<file path="config.mk">
export PLATFORM = ihp-sg13g2
export DESIGN_NAME = tdm_slot_mux
export DESIGN_NICKNAME = d
export VERILOG_FILES = /design/src/rtl/tdm_slot_mux.sv
export SDC_FILE = /design/constraint.sdc
export NUM_CORES = 1
export LEC_CHECK = 0
export BUFFER_PORTS_ARGS = -buffer_cell sg13g2_buf_4
export CORE_UTILIZATION = 57
export DETAILED_ROUTE_END_ITERATION = 8
export PLACE_DENSITY = 0.87
export SYNTH_ARGS = -nofsm -noshare
export SYNTH_HDL_FRONTEND = slang
export SYNTH_SLANG_ARGS = --single-unit
</file>
<file path="constraint.sdc">
create_clock -name clk -period 2.5 [get_ports clk]
set_input_delay 0 -clock clk [delete_from_list [all_inputs] [get_ports clk]]
set_output_delay 0 -clock clk [all_outputs]
set_load 0.01 [all_outputs]
</file>
<file path="src/rtl/tdm_slot_mux.sv">
// Fixed-schedule N-channel TDM output mux with one-entry per-channel buffers; a word is emitted the cycle after its slot starts, and a full buffer holds its producer off.
// Build with TDM_SLOT_MASK_EN to add the slot_en input that disables individual channels without shrinking the schedule.
module tdm_slot_mux #(
   parameter int WIDTH    = 16,
   parameter int NCH      = 4,
   parameter int SLOT_LEN = 1,
   parameter int CW       = (NCH > 1) ? $clog2(NCH) : 1
) (
   input  logic                 clk,
   input  logic                 rst_n,
   input  logic [NCH*WIDTH-1:0] in_data,
   input  logic [NCH-1:0]       in_valid,
   output logic [NCH-1:0]       in_ready,
   output logic [CW-1:0]        slot,
   output logic [WIDTH-1:0]     out,
   output logic                 out_valid,
   output logic [CW-1:0]        out_ch
`ifdef TDM_SLOT_MASK_EN
   ,input logic [NCH-1:0]       slot_en
`endif
);

   localparam int CYW = (SLOT_LEN > 1) ? $clog2(SLOT_LEN) : 1;

   logic [CYW-1:0]   cyc_q, cyc_d;
   logic [CW-1:0]    slot_q, slot_d;
   logic [NCH-1:0]   full_q, full_d;
   logic [WIDTH-1:0] dbuf_q [NCH];
   logic [WIDTH-1:0] dbuf_d [NCH];
   logic [WIDTH-1:0] out_q, out_d;
   logic             out_valid_q, out_valid_d;
   logic [CW-1:0]    out_ch_q, out_ch_d;
   logic [NCH-1:0]   ch_en;

`ifdef TDM_SLOT_MASK_EN
   assign ch_en = slot_en;
`else
   assign ch_en = '1;
`endif

   assign in_ready  = ~full_q & ch_en;
   assign slot      = slot_q;
   assign out       = out_q;
   assign out_valid = out_valid_q;
   assign out_ch    = out_ch_q;

   always_comb begin
      cyc_d       = cyc_q;
      slot_d      = slot_q;
      full_d      = full_q;
      dbuf_d      = dbuf_q;
      out_d       = '0;
      out_valid_d = 1'b0;
      out_ch_d    = out_ch_q;

      // Schedule advances from the free-running counter only, never from traffic.
      if (cyc_q == CYW'(SLOT_LEN - 1)) begin
         cyc_d  = '0;
         slot_d = (slot_q == CW'(NCH - 1)) ? '0 : slot_q + CW'(1);
      end else begin
         cyc_d = cyc_q + CYW'(1);
      end

      if (cyc_q == '0) begin
         out_ch_d = slot_q;
         if (full_q[slot_q]) begin
            out_d          = dbuf_q[slot_q];
            out_valid_d    = 1'b1;
            full_d[slot_q] = 1'b0;
         end
      end

      // in_ready is low while full, so an accept never collides with a drain.
      for (int c = 0; c < NCH; c++) begin
         if (in_valid[c] && in_ready[c]) begin
            full_d[c] = 1'b1;
            dbuf_d[c] = in_data[c*WIDTH +: WIDTH];
         end
         if (!ch_en[c]) begin
            full_d[c] = 1'b0;
         end
      end
   end

   always_ff @(posedge clk or negedge rst_n) begin
      if (!rst_n) begin
         cyc_q       <= '0;
         slot_q      <= '0;
         full_q      <= '0;
         out_q       <= '0;
         out_valid_q <= 1'b0;
         out_ch_q    <= '0;
         for (int c = 0; c < NCH; c++) begin
            dbuf_q[c] <= '0;
         end
      end else begin
         cyc_q       <= cyc_d;
         slot_q      <= slot_d;
         full_q      <= full_d;
         out_q       <= out_d;
         out_valid_q <= out_valid_d;
         out_ch_q    <= out_ch_d;
         for (int c = 0; c < NCH; c++) begin
            dbuf_q[c] <= dbuf_d[c];
         end
      end
   end

endmodule

</file>
# == Word level (Yosys, flattened, before mapping) ==
# Cells that the tools add are included.
# word_totals
wordCells,59
inputBits,70
output_inout_bits,25
register_bits,90
# op_classes
bitwise,4
n_lt_le_gt_ge,3
add_sub_neg,2
eq_ne,5
n_reduce_logical,13
muxes,19
# ops
cell,n
two-way mux 16 bit,4
binary-select mux 16 bit (select 2 bit),1
two-way mux 1 bit,9
two-way mux 4 bit,2
"inequality test 2 x 1 -> 1 bit, second input constant",4
NOT 4 bit,2
AND reduction 2 bit,4
nonzero test 2 bit,4
logical AND 1 bit,5
bitwise AND 4 bit,1
">= comparator 3 bit, second input constant",1
"less-than comparator 2 x 3 -> 1 bit, second input constant",1
NOT 2 -> 3 bit,1
"adder 2 x 1 -> 2 bit, second input constant",1
binary-select mux 1 bit (select 2 bit),1
demux 1 bit (select 2 bit),1
"equality test 2 bit, second input constant",1
">= comparator 2 x 1 -> 1 bit, second input constant",1
two-way mux 2 bit,1
"adder 1 bit, second input constant",1

# == Depth between registers and ports, before layout ==
# Gate-level depths: netlist (run 1).
# depth
word_depth,9
mapped_depth,4
ltp_nobuf,2

# == Least setup slack after synthesis (run 1) ==
# OpenSTA, ideal clock, no wires.
# synth_timing
path_kind,reg2reg
start,reg slot_q[0] (netlist: slot[0])
end,reg out_q[14] (netlist: out[14])
slack_ps,1596
path_stages_with_launch,5
setup_time_ps,117
required_time_ps,2383
arrival_ps,787
path_buffers,2
synth_period_minus_slack_ps,904
cell_sequence,dfrbpq_1 buf_8 buf_2 mux4_1 and2_1
# synth_via
elab_chain_len,6
# synth_lines
element,line_no,source
from (decl),26,"logic [CW-1:0] slot_q, slot_d;"
from (signal assigned),98,slot_q <= slot_d;
NOT 2 -> 3 bit (not written as such),67,out_d = dbuf_q[slot_q];
binary-select mux 16 bit (select 2 bit),67,
two-way mux 16 bit (not written as such) (2 in a row),67,
two-way mux 16 bit *,66,if (full_q[slot_q]) begin
two-way mux 16 bit *,64,if (cyc_q == '0) begin
net out_d[14],30,"logic [WIDTH-1:0] out_q, out_d;"
to (signal assigned),100,out_q <= out_d;
to (decl),30,
# The timed path passes the listed nets; every way through them passes the cells marked *. The select of a mux whose other input is x is not followed.
# A chain may end at the register's enable or synchronous reset.

# == Final worst setup path (run 1) ==
# layout_timing
start,reg full_q[2]
end,reg dbuf_q[21] in the netlist's numbering
# layout_via
elab_chain_len,2
# layout_lines
element,line_no,source
from (decl),27,"logic [NCH-1:0] full_q, full_d;"
from (signal assigned),99,full_q <= full_d;
NOT 4 bit,41,assign in_ready = ~full_q & ch_en;
logical AND 1 bit,75,if (in_valid[c] && in_ready[c]) begin
"to (signal, indexed assignment)",104,dbuf_q[c] <= dbuf_d[c];
to (decl),28,logic [WIDTH-1:0] dbuf_q [NCH];
# Every way passes these cells.

==> flow_summary.json, run 1 <==
{
  "hold_depth": 3,
  "viasPerCell": 5.95,
  "synth_cell_type_count": 14,
  "overflow": 0,
  "drtPass1Iterations": 5,
  "pwr-share-seq": 0.629,
  "syn-cell-area_sq_um": 6660,
  "area_delta_synth_final_pct": 44.3,
  "dpl_worst_slack_ns": 1.26,
  "pwr-share-clk": 0.229,
  "tritoncts": "built",
  "cp-start-kind": "flop",
  "ir_drop_v": 0.00393,
  "wirelength_um": 14400,
  "critical_path.cell_chain": "nor2b_1 -> buf_1 -> buf_1 -> mux2_1",
  "worst_path_dominant_cell_family": "buffers and inverters",
  "syn_avg_cell_area_sq_um": 30.5,
  "crit_top_cell": "buf_1",
  "p_switching_uw": 646,
  "p_per_area_nw_per_um2": 393,
  "antenna_cells": 0,
  "finalNetCount": 486,
  "wl_per_cell_um": 34.2,
  "crit_required_ns": 2.72,
  "reg2reg_depth": 4,
  "status": "complete, but fails checks",
  "clock_latency_ns": 0.34,
  "reg2reg_to": "dbuf_q[21]$_DFFE_PN0P_",
  "die_x_um": 143,
  "n_fill_cell": 316,
  "io_pins": 95,
  "first_iter_violations": 165,
  "skew_ns": 0.00495,
  "setup_viol": 0,
  "die_area_sq_um": 20500,
  "grt_pass1_wl_um": 21500,
  "cts_root_buffer": "buf_4",
  "synthCells": 218,
  "setup-tns-final_ns": 0,
  "yosysSeqAreaShare": 0.655,
  "vias": 2505,
  "tapCellCount": 0,
  "yosys-top-cells-area": "dfrbpq_1 66%, mux2_1 17%, mux4_1 9.7%",
  "setup_ws_ns": 1.23,
  "max-clock-path-buffers": 2,
  "synth_top_area_frac": 0.655,
  "hold_violations": 0,
  "synth_top_area_cell": "dfrbpq_1",
  "combinationalPowerShare": 0.142,
  "slew_headroom": 0.848,
  "regArea_sq_um": 4360,
  "tightest_slew_ns": 0.381,
  "layout_min_cycle_time_ns": 1.27,
  "maxSlewViolCount": 0,
  "finalCritPeriodShare": 0.507,
  "hold_end": "dbuf_q[45]$_DFFE_PN0P_",
  "port_buffers": 94,
  "failed_checks": "max-fanout violations",
  "place_hpwl_um": 9410,
  "critPathMaxStageDelay_ns": 0.29,
  "cts_setup_buffers": 0,
  "rsz0062_at_grt": "no",
  "die_y_um": 143,
  "antenna_found_initial": 0,
  "rows": 28,
  "start_util": 0.585,
  "multiInputGateArea_sq_um": 2080,
  "crit_path_end_kind": "flop",
  "drv_fanout": 1,
  "crit_fanout": 8,
  "grt_usage": 0.0994,
  "drive_gt1_frac": 0.264,
  "ys_seq_elements": 89,
  "grt_start_max_net_pins": 17,
  "routabilityCongestion": 0.521,
  "crit_buf_inv": 2,
  "cts_made_buffers": 17,
  "htreeDepth": 4,
  "fmax_mhz": 789,
  "synth_warnings": 1,
  "p_int_uw": 3130,
  "cts_resized": 0,
  "hold_buffers": 67,
  "leakagePower_uw": 0.224,
  "hp-class": "input pin to flop",
  "drcViolationCount": 0,
  "cpMaxStageDelayCell": "buf_1",
  "grt_pass1_vias": 2834,
  "cp.arrival_ns": 1.49,
  "cap_viol_max_count": 0,
  "crit_type": "flop to flop",
  "holdCritStartpoint": "in_valid[1]",
  "r2r_slack_ns": 1.23,
  "fin_cells": 421,
  "syn_nets": 288,
  "power.share.switching": 0.171,
  "clock-sinks": 89,
  "core_area_sq_um": 11400,
  "ant_nets": 0,
  "clk_pin_slew_ns": 0.04,
  "rr_startpoint": "full_q[2]$_DFFE_PN0P_",
  "post-place-cells": 328
}
cell usage after synthesis:
master    count
mux4_1       17
inv_1         5
buf_4         4
buf_2         5
a21o_1        3
buf_1         2
mux2_1       64
buf_8         3
o21ai_1       1
dfrbpq_1     89
nand2b_1      3
and2_1       16
nand2_1       2
nor2b_1       4
power groups by stage:
stage,clock network [uW],registers [uW],logic [uW]
3_3_place_gp,0,2380,436
3_5_place_dp,0,2380,448
6_report,864,2380,537
4_1_cts,843,2370,525
5_1_grt,920,2400,574
2_1_floorplan,0,2360,249
per-stage QoR:
step	cell area (sq um)	power (uW)	utilization	hold WS (ns)
6_report	9610	3780	0.844	0.0684
5_1_grt	9610	3890	0.844	0.0574
4_1_cts	9570	3740	0.841	0.00959
3_5_place_dp	8050	2830	0.707	0.195
3_3_place_gp	8050	2810	0.707	0.195
2_1_floorplan	6660	2600	-	0.0970
cell families (layout without fill, tap and decap cells):
logic type / after synthesis / after routing / share of synthesized area
flip-flops: 89 / 89 / 0.655
multiplexers: 81 / 81 / 0.272
AND/OR/NAND/NOR: 25 / 25 / 0.0335
buffers and inverters: 19 / 222 / 0.0324
AO/OA/AOI/OAI: 4 / 4 / 0.00709
layout by cell type (no fill, tap or decap), drive strengths merged:
| cell type | count |
|---|---|
| and2 | 16 |
| nor2b | 4 |
| inv | 12 |
| mux4 | 17 |
| dlygate4sd3 | 69 |
| buf | 141 |
| o21ai | 1 |
| a21o | 3 |
| nand2b | 3 |
| nand2 | 2 |
| dfrbpq | 89 |
| mux2 | 64 |
worst max path at each step:
stage                                      from                endpoint  slack, ns  depth (start not counted)
after floorplan               slot[0]$_DFF_PN0_       out[14]$_DFF_PN0_       1.60                          4
after global placement    full_q[0]$_DFFE_PN0P_  dbuf_q[61]$_DFFE_PN0P_       1.31                          4
after detailed placement  full_q[0]$_DFFE_PN0P_  dbuf_q[57]$_DFFE_PN0P_       1.26                          4
after CTS                 full_q[0]$_DFFE_PN0P_  dbuf_q[57]$_DFFE_PN0P_       1.24                          4
after global routing      full_q[0]$_DFFE_PN0P_  dbuf_q[59]$_DFFE_PN0P_       1.16                          4
final                     full_q[2]$_DFFE_PN0P_  dbuf_q[21]$_DFFE_PN0P_       1.23                          4
sequential cells by signal (all words and copies together), names as in the netlist:
register	cells
out_valid	1
dbuf_q	64
out	16
out_ch	2
full_q	4
slot	2
worst min-delay path, cell delays in order:
cell and delay (ns):
buf_4 0.06, nor2b_1 0.16, mux2_1 0.15
routing by layer:
layer | part of all wire | track usage | routed length, um
Metal2 | 0.63 | 0.291 | 9030
Metal3 | 0.35 | 0.124 | 5070
Metal4 | 0.019 | 0.00296 | 271
Metal5 | 0 | 0 | 0
cell type report:
cell class | count | share of cell area
Sequential cell | 89 | 0.454
Timing Repair Buffer | 193 | 0.282
Inverter | 5 | 0.00283
Clock inverter | 7 | 0.00397
Multi-Input combinational cell | 110 | 0.216
Clock buffer | 17 | 0.0408
Power figures use the tool's default switching activity.
==> run 2: changes to the inputs <==
CORE_UTILIZATION = 48   (was 57)
PLACE_DENSITY = 0.77   (was 0.87)
clock period = 1.1 ns   (was 2.5 ns; I/O delays follow)
==> run 2 against run 1 <==
Effect of this change: the run still ends with max-fanout violations unresolved; sequential power grew 130%; sequential share of layout area decreased by 0.46 points; via count shrank 4.0%; register-to-register slack got worse by 1.1 ns; design area grew 1.0%; die area is 14% higher; global-route usage down 2.1 points; clock power is 120% higher; highest routed layer unchanged; non-clock buffer count up 7.
==> flow_summary.json, run 2 (synthesized netlist as in run 1, its figures left out) <==
{
  "tightest_slew_ns": 0.255,
  "hold_end": "full_q[1]$_DFFE_PN0P_",
  "area_delta_synth_final_pct": 45.8,
  "holdCritStartpoint": "in_valid[1]",
  "clock-sinks": 89,
  "core_area_sq_um": 13300,
  "final_util": 0.731,
  "io_pins": 95,
  "drive_gt1_frac": 0.290,
  "finalCritPeriodShare": 0.914,
  "rr_startpoint": "full_q[1]$_DFFE_PN0P_",
  "layout_min_cycle_time_ns": 1.01,
  "wirelength_um": 12900,
  "grt_start_max_net_pins": 17,
  "maxSlewViolCount": 0,
  "crit_required_ns": 1.10,
  "die_area_sq_um": 23300,
  "ant_nets": 0,
  "antenna_cells": 0,
  "setup-tns-final_ns": 0,
  "htreeDepth": 4,
  "crit_type": "flop to output port",
  "setup_viol": 0,
  "crit_fanout": 8,
  "ir_drop_v": 0.0123,
  "antenna_found_initial": 0,
  "cts_made_buffers": 17,
  "port_buffers": 94,
  "leakagePower_uw": 0.327,
  "mostFrequentLayoutCell": "buf_4",
  "grt_pass1_wl_um": 19700,
  "clock_latency_ns": 0.34,
  "reg2reg_to": "dbuf_q[32]$_DFFE_PN0P_",
  "routabilityCongestion": 0.536,
  "status": "complete, but fails checks",
  "hold_violations": 0,
  "fmax_mhz": 994,
  "rows": 30,
  "hp-class": "input pin to flop",
  "layout_common_cells": "99 x buf_4, 89 x dfrbpq_1, 66 x dlygate4sd3_1",
  "cap_viol_max_count": 0,
  "reg2reg_depth": 3,
  "die_x_um": 153,
  "slew_headroom": 0.898,
  "vias": 2405,
  "crit_path_end_kind": "output port",
  "p_per_area_nw_per_um2": 872,
  "clk_pin_slew_ns": 0.03,
  "overflow": 0,
  "max-clock-path-buffers": 2,
  "rsz0062_at_grt": "no",
  "drcViolationCount": 0,
  "tapCellCount": 0,
  "drtPass1Iterations": 4,
  "finalNetCount": 493,
  "grt_pass1_vias": 2676,
  "die_y_um": 153,
  "place_hpwl_um": 9830,
  "hold_depth": 4,
  "fin_area_sq_um": 9700,
  "largest_reg_flops": 64,
  "n_fill_cell": 510,
  "cts_setup_buffers": 0,
  "cp.arrival_ns": 1.01,
  "tritoncts": "built",
  "r2r_slack_ns": 0.14,
  "cts_root_buffer": "buf_4",
  "cp-start-kind": "flop",
  "first_iter_violations": 89,
  "viasPerCell": 5.62,
  "dpl_cell_area_sq_um": 8190,
  "grt_usage": 0.0780,
  "start_util": 0.501,
  "skew_ns": 0.0118,
  "failed_checks": "max-fanout violations",
  "wl_per_cell_um": 30.1,
  "largest_register": "dbuf_q",
  "drv_fanout": 1
}
-- run 2: stage by stage --
stage                     std cells  setup slack, ns  hold slack (ns)  total power (uW)
after floorplan                 218            0.196           0.0970              5920
after global placement          338            0.142            0.195              6420
after detailed placement        338            0.127            0.195              6460
after CTS                       428           0.0513           0.0784              8500
after global routing            428           0.0174           0.0680              8770
final                           428           0.0941           0.0872              8460
-- run 2: area by class of cell --
class | count | area (sq um) | share of cell area
inverter | 5 | 27.2 | 0.00280
sequential | 89 | 4360 | 0.449
multi-input combinational | 110 | 2080 | 0.214
timing repair buffer | 200 | 2810 | 0.289
clock inverter | 7 | 38.1 | 0.00393
clock buffer | 17 | 392 | 0.0404
-- run 2: per-layer routing --
layer	track usage	part of all wire	vias up	routed length, um
Metal2	0.217	0.58	1089	7500
Metal1	-	-	1292	-
Metal3	0.109	0.40	24	5210
Metal5	0	0	-	0
Metal4	0	0.014	0	174
-- run 2: how the worst max path moves through the flow --
| stage | start | end | cells past startpoint |
|---|---|---|---|
| detailed placement | full_q[1]$_DFFE_PN0P_ | dbuf_q[32]$_DFFE_PN0P_ | 3 |
| floorplan | slot[0]$_DFF_PN0_ | out[14]$_DFF_PN0_ | 4 |
| CTS | slot[1]$_DFF_PN0_ | slot[1] | 3 |
| global placement | full_q[1]$_DFFE_PN0P_ | dbuf_q[32]$_DFFE_PN0P_ | 3 |
| finish | slot[1]$_DFF_PN0_ | slot[1] | 3 |
| global route | slot[1]$_DFF_PN0_ | slot[1] | 3 |
-- run 2: worst max-delay path: stages (launching register included) --
cell,delay (ns)
dfrbpq_1,0.28
buf_4,0.19
buf_1,0.10
buf_4,0.10
-- run 2: what timing repair did --
item                                    in CTS  in global routing
endpoints found under the hold margin       76                  0
gates resized for setup                      0                  1
endpoints found under the setup margin       0                  1
hold buffers                                66                  0
-- run 2: report_power, final --
group / internal [uW] / total [uW] / switching [uW]
registers: 5150 / 5380 / 229
clock network: 1120 / 1900 / 785
logic: 836 / 1180 / 339
total: 7110 / 8460 / 1350
==> run 3: changes to the inputs <==
REMOVE_ABC_BUFFERS = 1   (was not set)
clock period = 0.9 ns   (was 1.1 ns; I/O delays follow)
==> run 3 against run 2 <==
Effect of this change: the flow still finishes with violations (max-fanout violations); global-route usage is 0.26 points higher; register-to-register slack worse by 0.08 ns; clock power is 23% higher; critical path depth stayed put; hold slack worse by 0.052 ns; setup slack worse by 0.036 ns; critical endpoint is now dbuf_q[61]$_DFFE_PN0P_.
==> flow_summary.json, run 3 (synthesized netlist as in run 1, its figures left out) <==
{
  "die_x_um": 153,
  "die_area_sq_um": 23300,
  "use_metal4": 0.00235,
  "clock-sinks": 89,
  "failed_checks": "max-fanout violations",
  "setup-tns-final_ns": 0,
  "p_switching_uw": 1660,
  "critical_path.cell_chain": "nor2b_1 -> buf_1 -> mux2_1",
  "cts_root_buffer": "buf_4",
  "use_metal2": 0.208,
  "p_int_uw": 8720,
  "drcViolationCount": 0,
  "overflow": 0,
  "holdCritStartpoint": "in_valid[1]",
  "crit_path_end_kind": "flop",
  "final_util": 0.739,
  "viasPerCell": 5.65,
  "largest_reg_flops": 64,
  "grt_start_max_net_pins": 17,
  "crit_required_ns": 1.13,
  "layout_min_cycle_time_ns": 0.842,
  "finalNetCount": 495,
  "critPathMaxStageDelay_ns": 0.21,
  "leakagePower_uw": 0.327,
  "antenna_cells": 0,
  "clk_pin_slew_ns": 0.03,
  "skew_ns": 0.00559,
  "die_y_um": 153,
  "routabilityCongestion": 0.533,
  "pwr-share-seq": 0.633,
  "power_uw": 10400,
  "maxSlewViolCount": 0,
  "cts_made_buffers": 17,
  "largest_register": "dbuf_q",
  "rr_startpoint": "full_q[0]$_DFFE_PN0P_",
  "grt_pass1_wl_um": 20400,
  "start_util": 0.501,
  "crit_buf_inv": 1,
  "rows": 30,
  "use_metal3": 0.123,
  "setup_viol": 0,
  "combinationalPowerShare": 0.142,
  "mostFrequentLayoutCell": "buf_4",
  "reg2reg_depth": 3,
  "max-clock-path-buffers": 2,
  "wirelength_um": 13300,
  "tapCellCount": 0,
  "fmax_mhz": 1190,
  "tritoncts": "built",
  "dpl_cell_area_sq_um": 8260,
  "grt_usage": 0.0806,
  "slew_headroom": 0.900,
  "drv_fanout": 1,
  "finalCritPeriodShare": 0.935,
  "worst_path_dominant_cell_family": "flip-flops",
  "clock_latency_ns": 0.34,
  "ant_nets": 0,
  "power.share.switching": 0.160,
  "wl_per_cell_um": 30.9,
  "vias": 2428,
  "rsz0062_at_grt": "no",
  "status": "complete, but fails checks",
  "top_usage_layer": "Metal2",
  "reg2reg_to": "dbuf_q[61]$_DFFE_PN0P_",
  "first_iter_violations": 150,
  "ir_drop_v": 0.0149,
  "port_buffers": 94,
  "hold_violations": 0,
  "cpMaxStageDelayCell": "dfrbpq_1",
  "grt_pass1_vias": 2729,
  "cap_viol_max_count": 0,
  "hold_end": "dbuf_q[37]$_DFFE_PN0P_",
  "pwr-share-clk": 0.225,
  "cp.arrival_ns": 1.07,
  "area_delta_synth_final_pct": 47.5,
  "hold_depth": 4,
  "drtPass1Iterations": 5,
  "crit_fanout": 7,
  "crit_type": "flop to flop",
  "p_per_area_nw_per_um2": 1060,
  "core_area_sq_um": 13300,
  "r2r_slack_ns": 0.06,
  "cp-start-kind": "flop",
  "tightest_slew_ns": 0.251,
  "io_pins": 95,
  "antenna_found_initial": 0,
  "htreeDepth": 4,
  "place_hpwl_um": 9500,
  "drive_gt1_frac": 0.312,
  "layout_common_cells": "100 x buf_4, 87 x dfrbpq_1, 66 x dlygate4sd3_1",
  "fin_area_sq_um": 9810,
  "hp-class": "input pin to flop"
}
-- run 3: repair_timing --
item                                   in CTS  in global routing
endpoints found under the hold margin      73                  0
resized for setup                           1                  4
setup endpoints to repair                   1                  8
hold buffers                               66                  0
setup buffers                               0                  3
-- run 3: worst max path at each step --
stage / from / end / slack, ns / cells past startpoint
floorplan: slot[0]$_DFF_PN0_ / out[0]$_DFF_PN0_ / -0.51 / 2
global placement: slot[1]$_DFF_PN0_ / out[9]$_DFF_PN0_ / 0.02 / 3
detailed placement: slot[1]$_DFF_PN0_ / out[9]$_DFF_PN0_ / 0.04 / 3
CTS: slot[1]$_DFF_PN0_ / slot[1] / 0.005 / 2
global route: full_q[3]$_DFFE_PN0P_ / out[9]$_DFF_PN0_ / 0.004 / 3
finish: full_q[0]$_DFFE_PN0P_ / dbuf_q[61]$_DFFE_PN0P_ / 0.06 / 3
-- run 3: worst register-to-register path, stage by stage (launching register included) --
cell      delay, ns
dfrbpq_1       0.21
nor2b_1        0.11
buf_1          0.21
mux2_1         0.20
-- run 3: area by class of cell --
type	instances	area, sq um
Inverter	5	27.2
Multi-Input combinational cell	110	2080
Clock inverter	7	38.1
Clock buffer	17	392
Sequential cell	89	4360
Fill cell	492	3470
Timing Repair Buffer	202	2910
-- run 3: per-layer routing --
layer | up-vias | routed length (um)
Metal5 | - | 7
Metal4 | 2 | 142
Metal3 | 19 | 5690
Metal2 | 1115 | 7450
Metal1 | 1292 | -
-- run 3: power groups by stage --
| stage | combinational [uW] | sequential [uW] | clock (uW) |
|---|---|---|---|
| after floorplan | 664 | 6540 | 0 |
| after global placement | 1260 | 6600 | 0 |
| after detailed placement | 1290 | 6620 | 0 |
| after CTS | 1480 | 6570 | 2370 |
| after global routing | 1590 | 6640 | 2540 |
| final | 1480 | 6570 | 2340 |
-- run 3: per-stage QoR --
stage	std cells	setup WS (ns)	hold WS, ns
2_1_floorplan	204	-0.510	0.0970
3_3_place_gp	337	0.0157	0.194
5_1_grt	430	0.00432	0.0189
6_report	430	0.0582	0.0351
3_5_place_dp	337	0.0412	0.195
4_1_cts	427	0.00476	0.0321
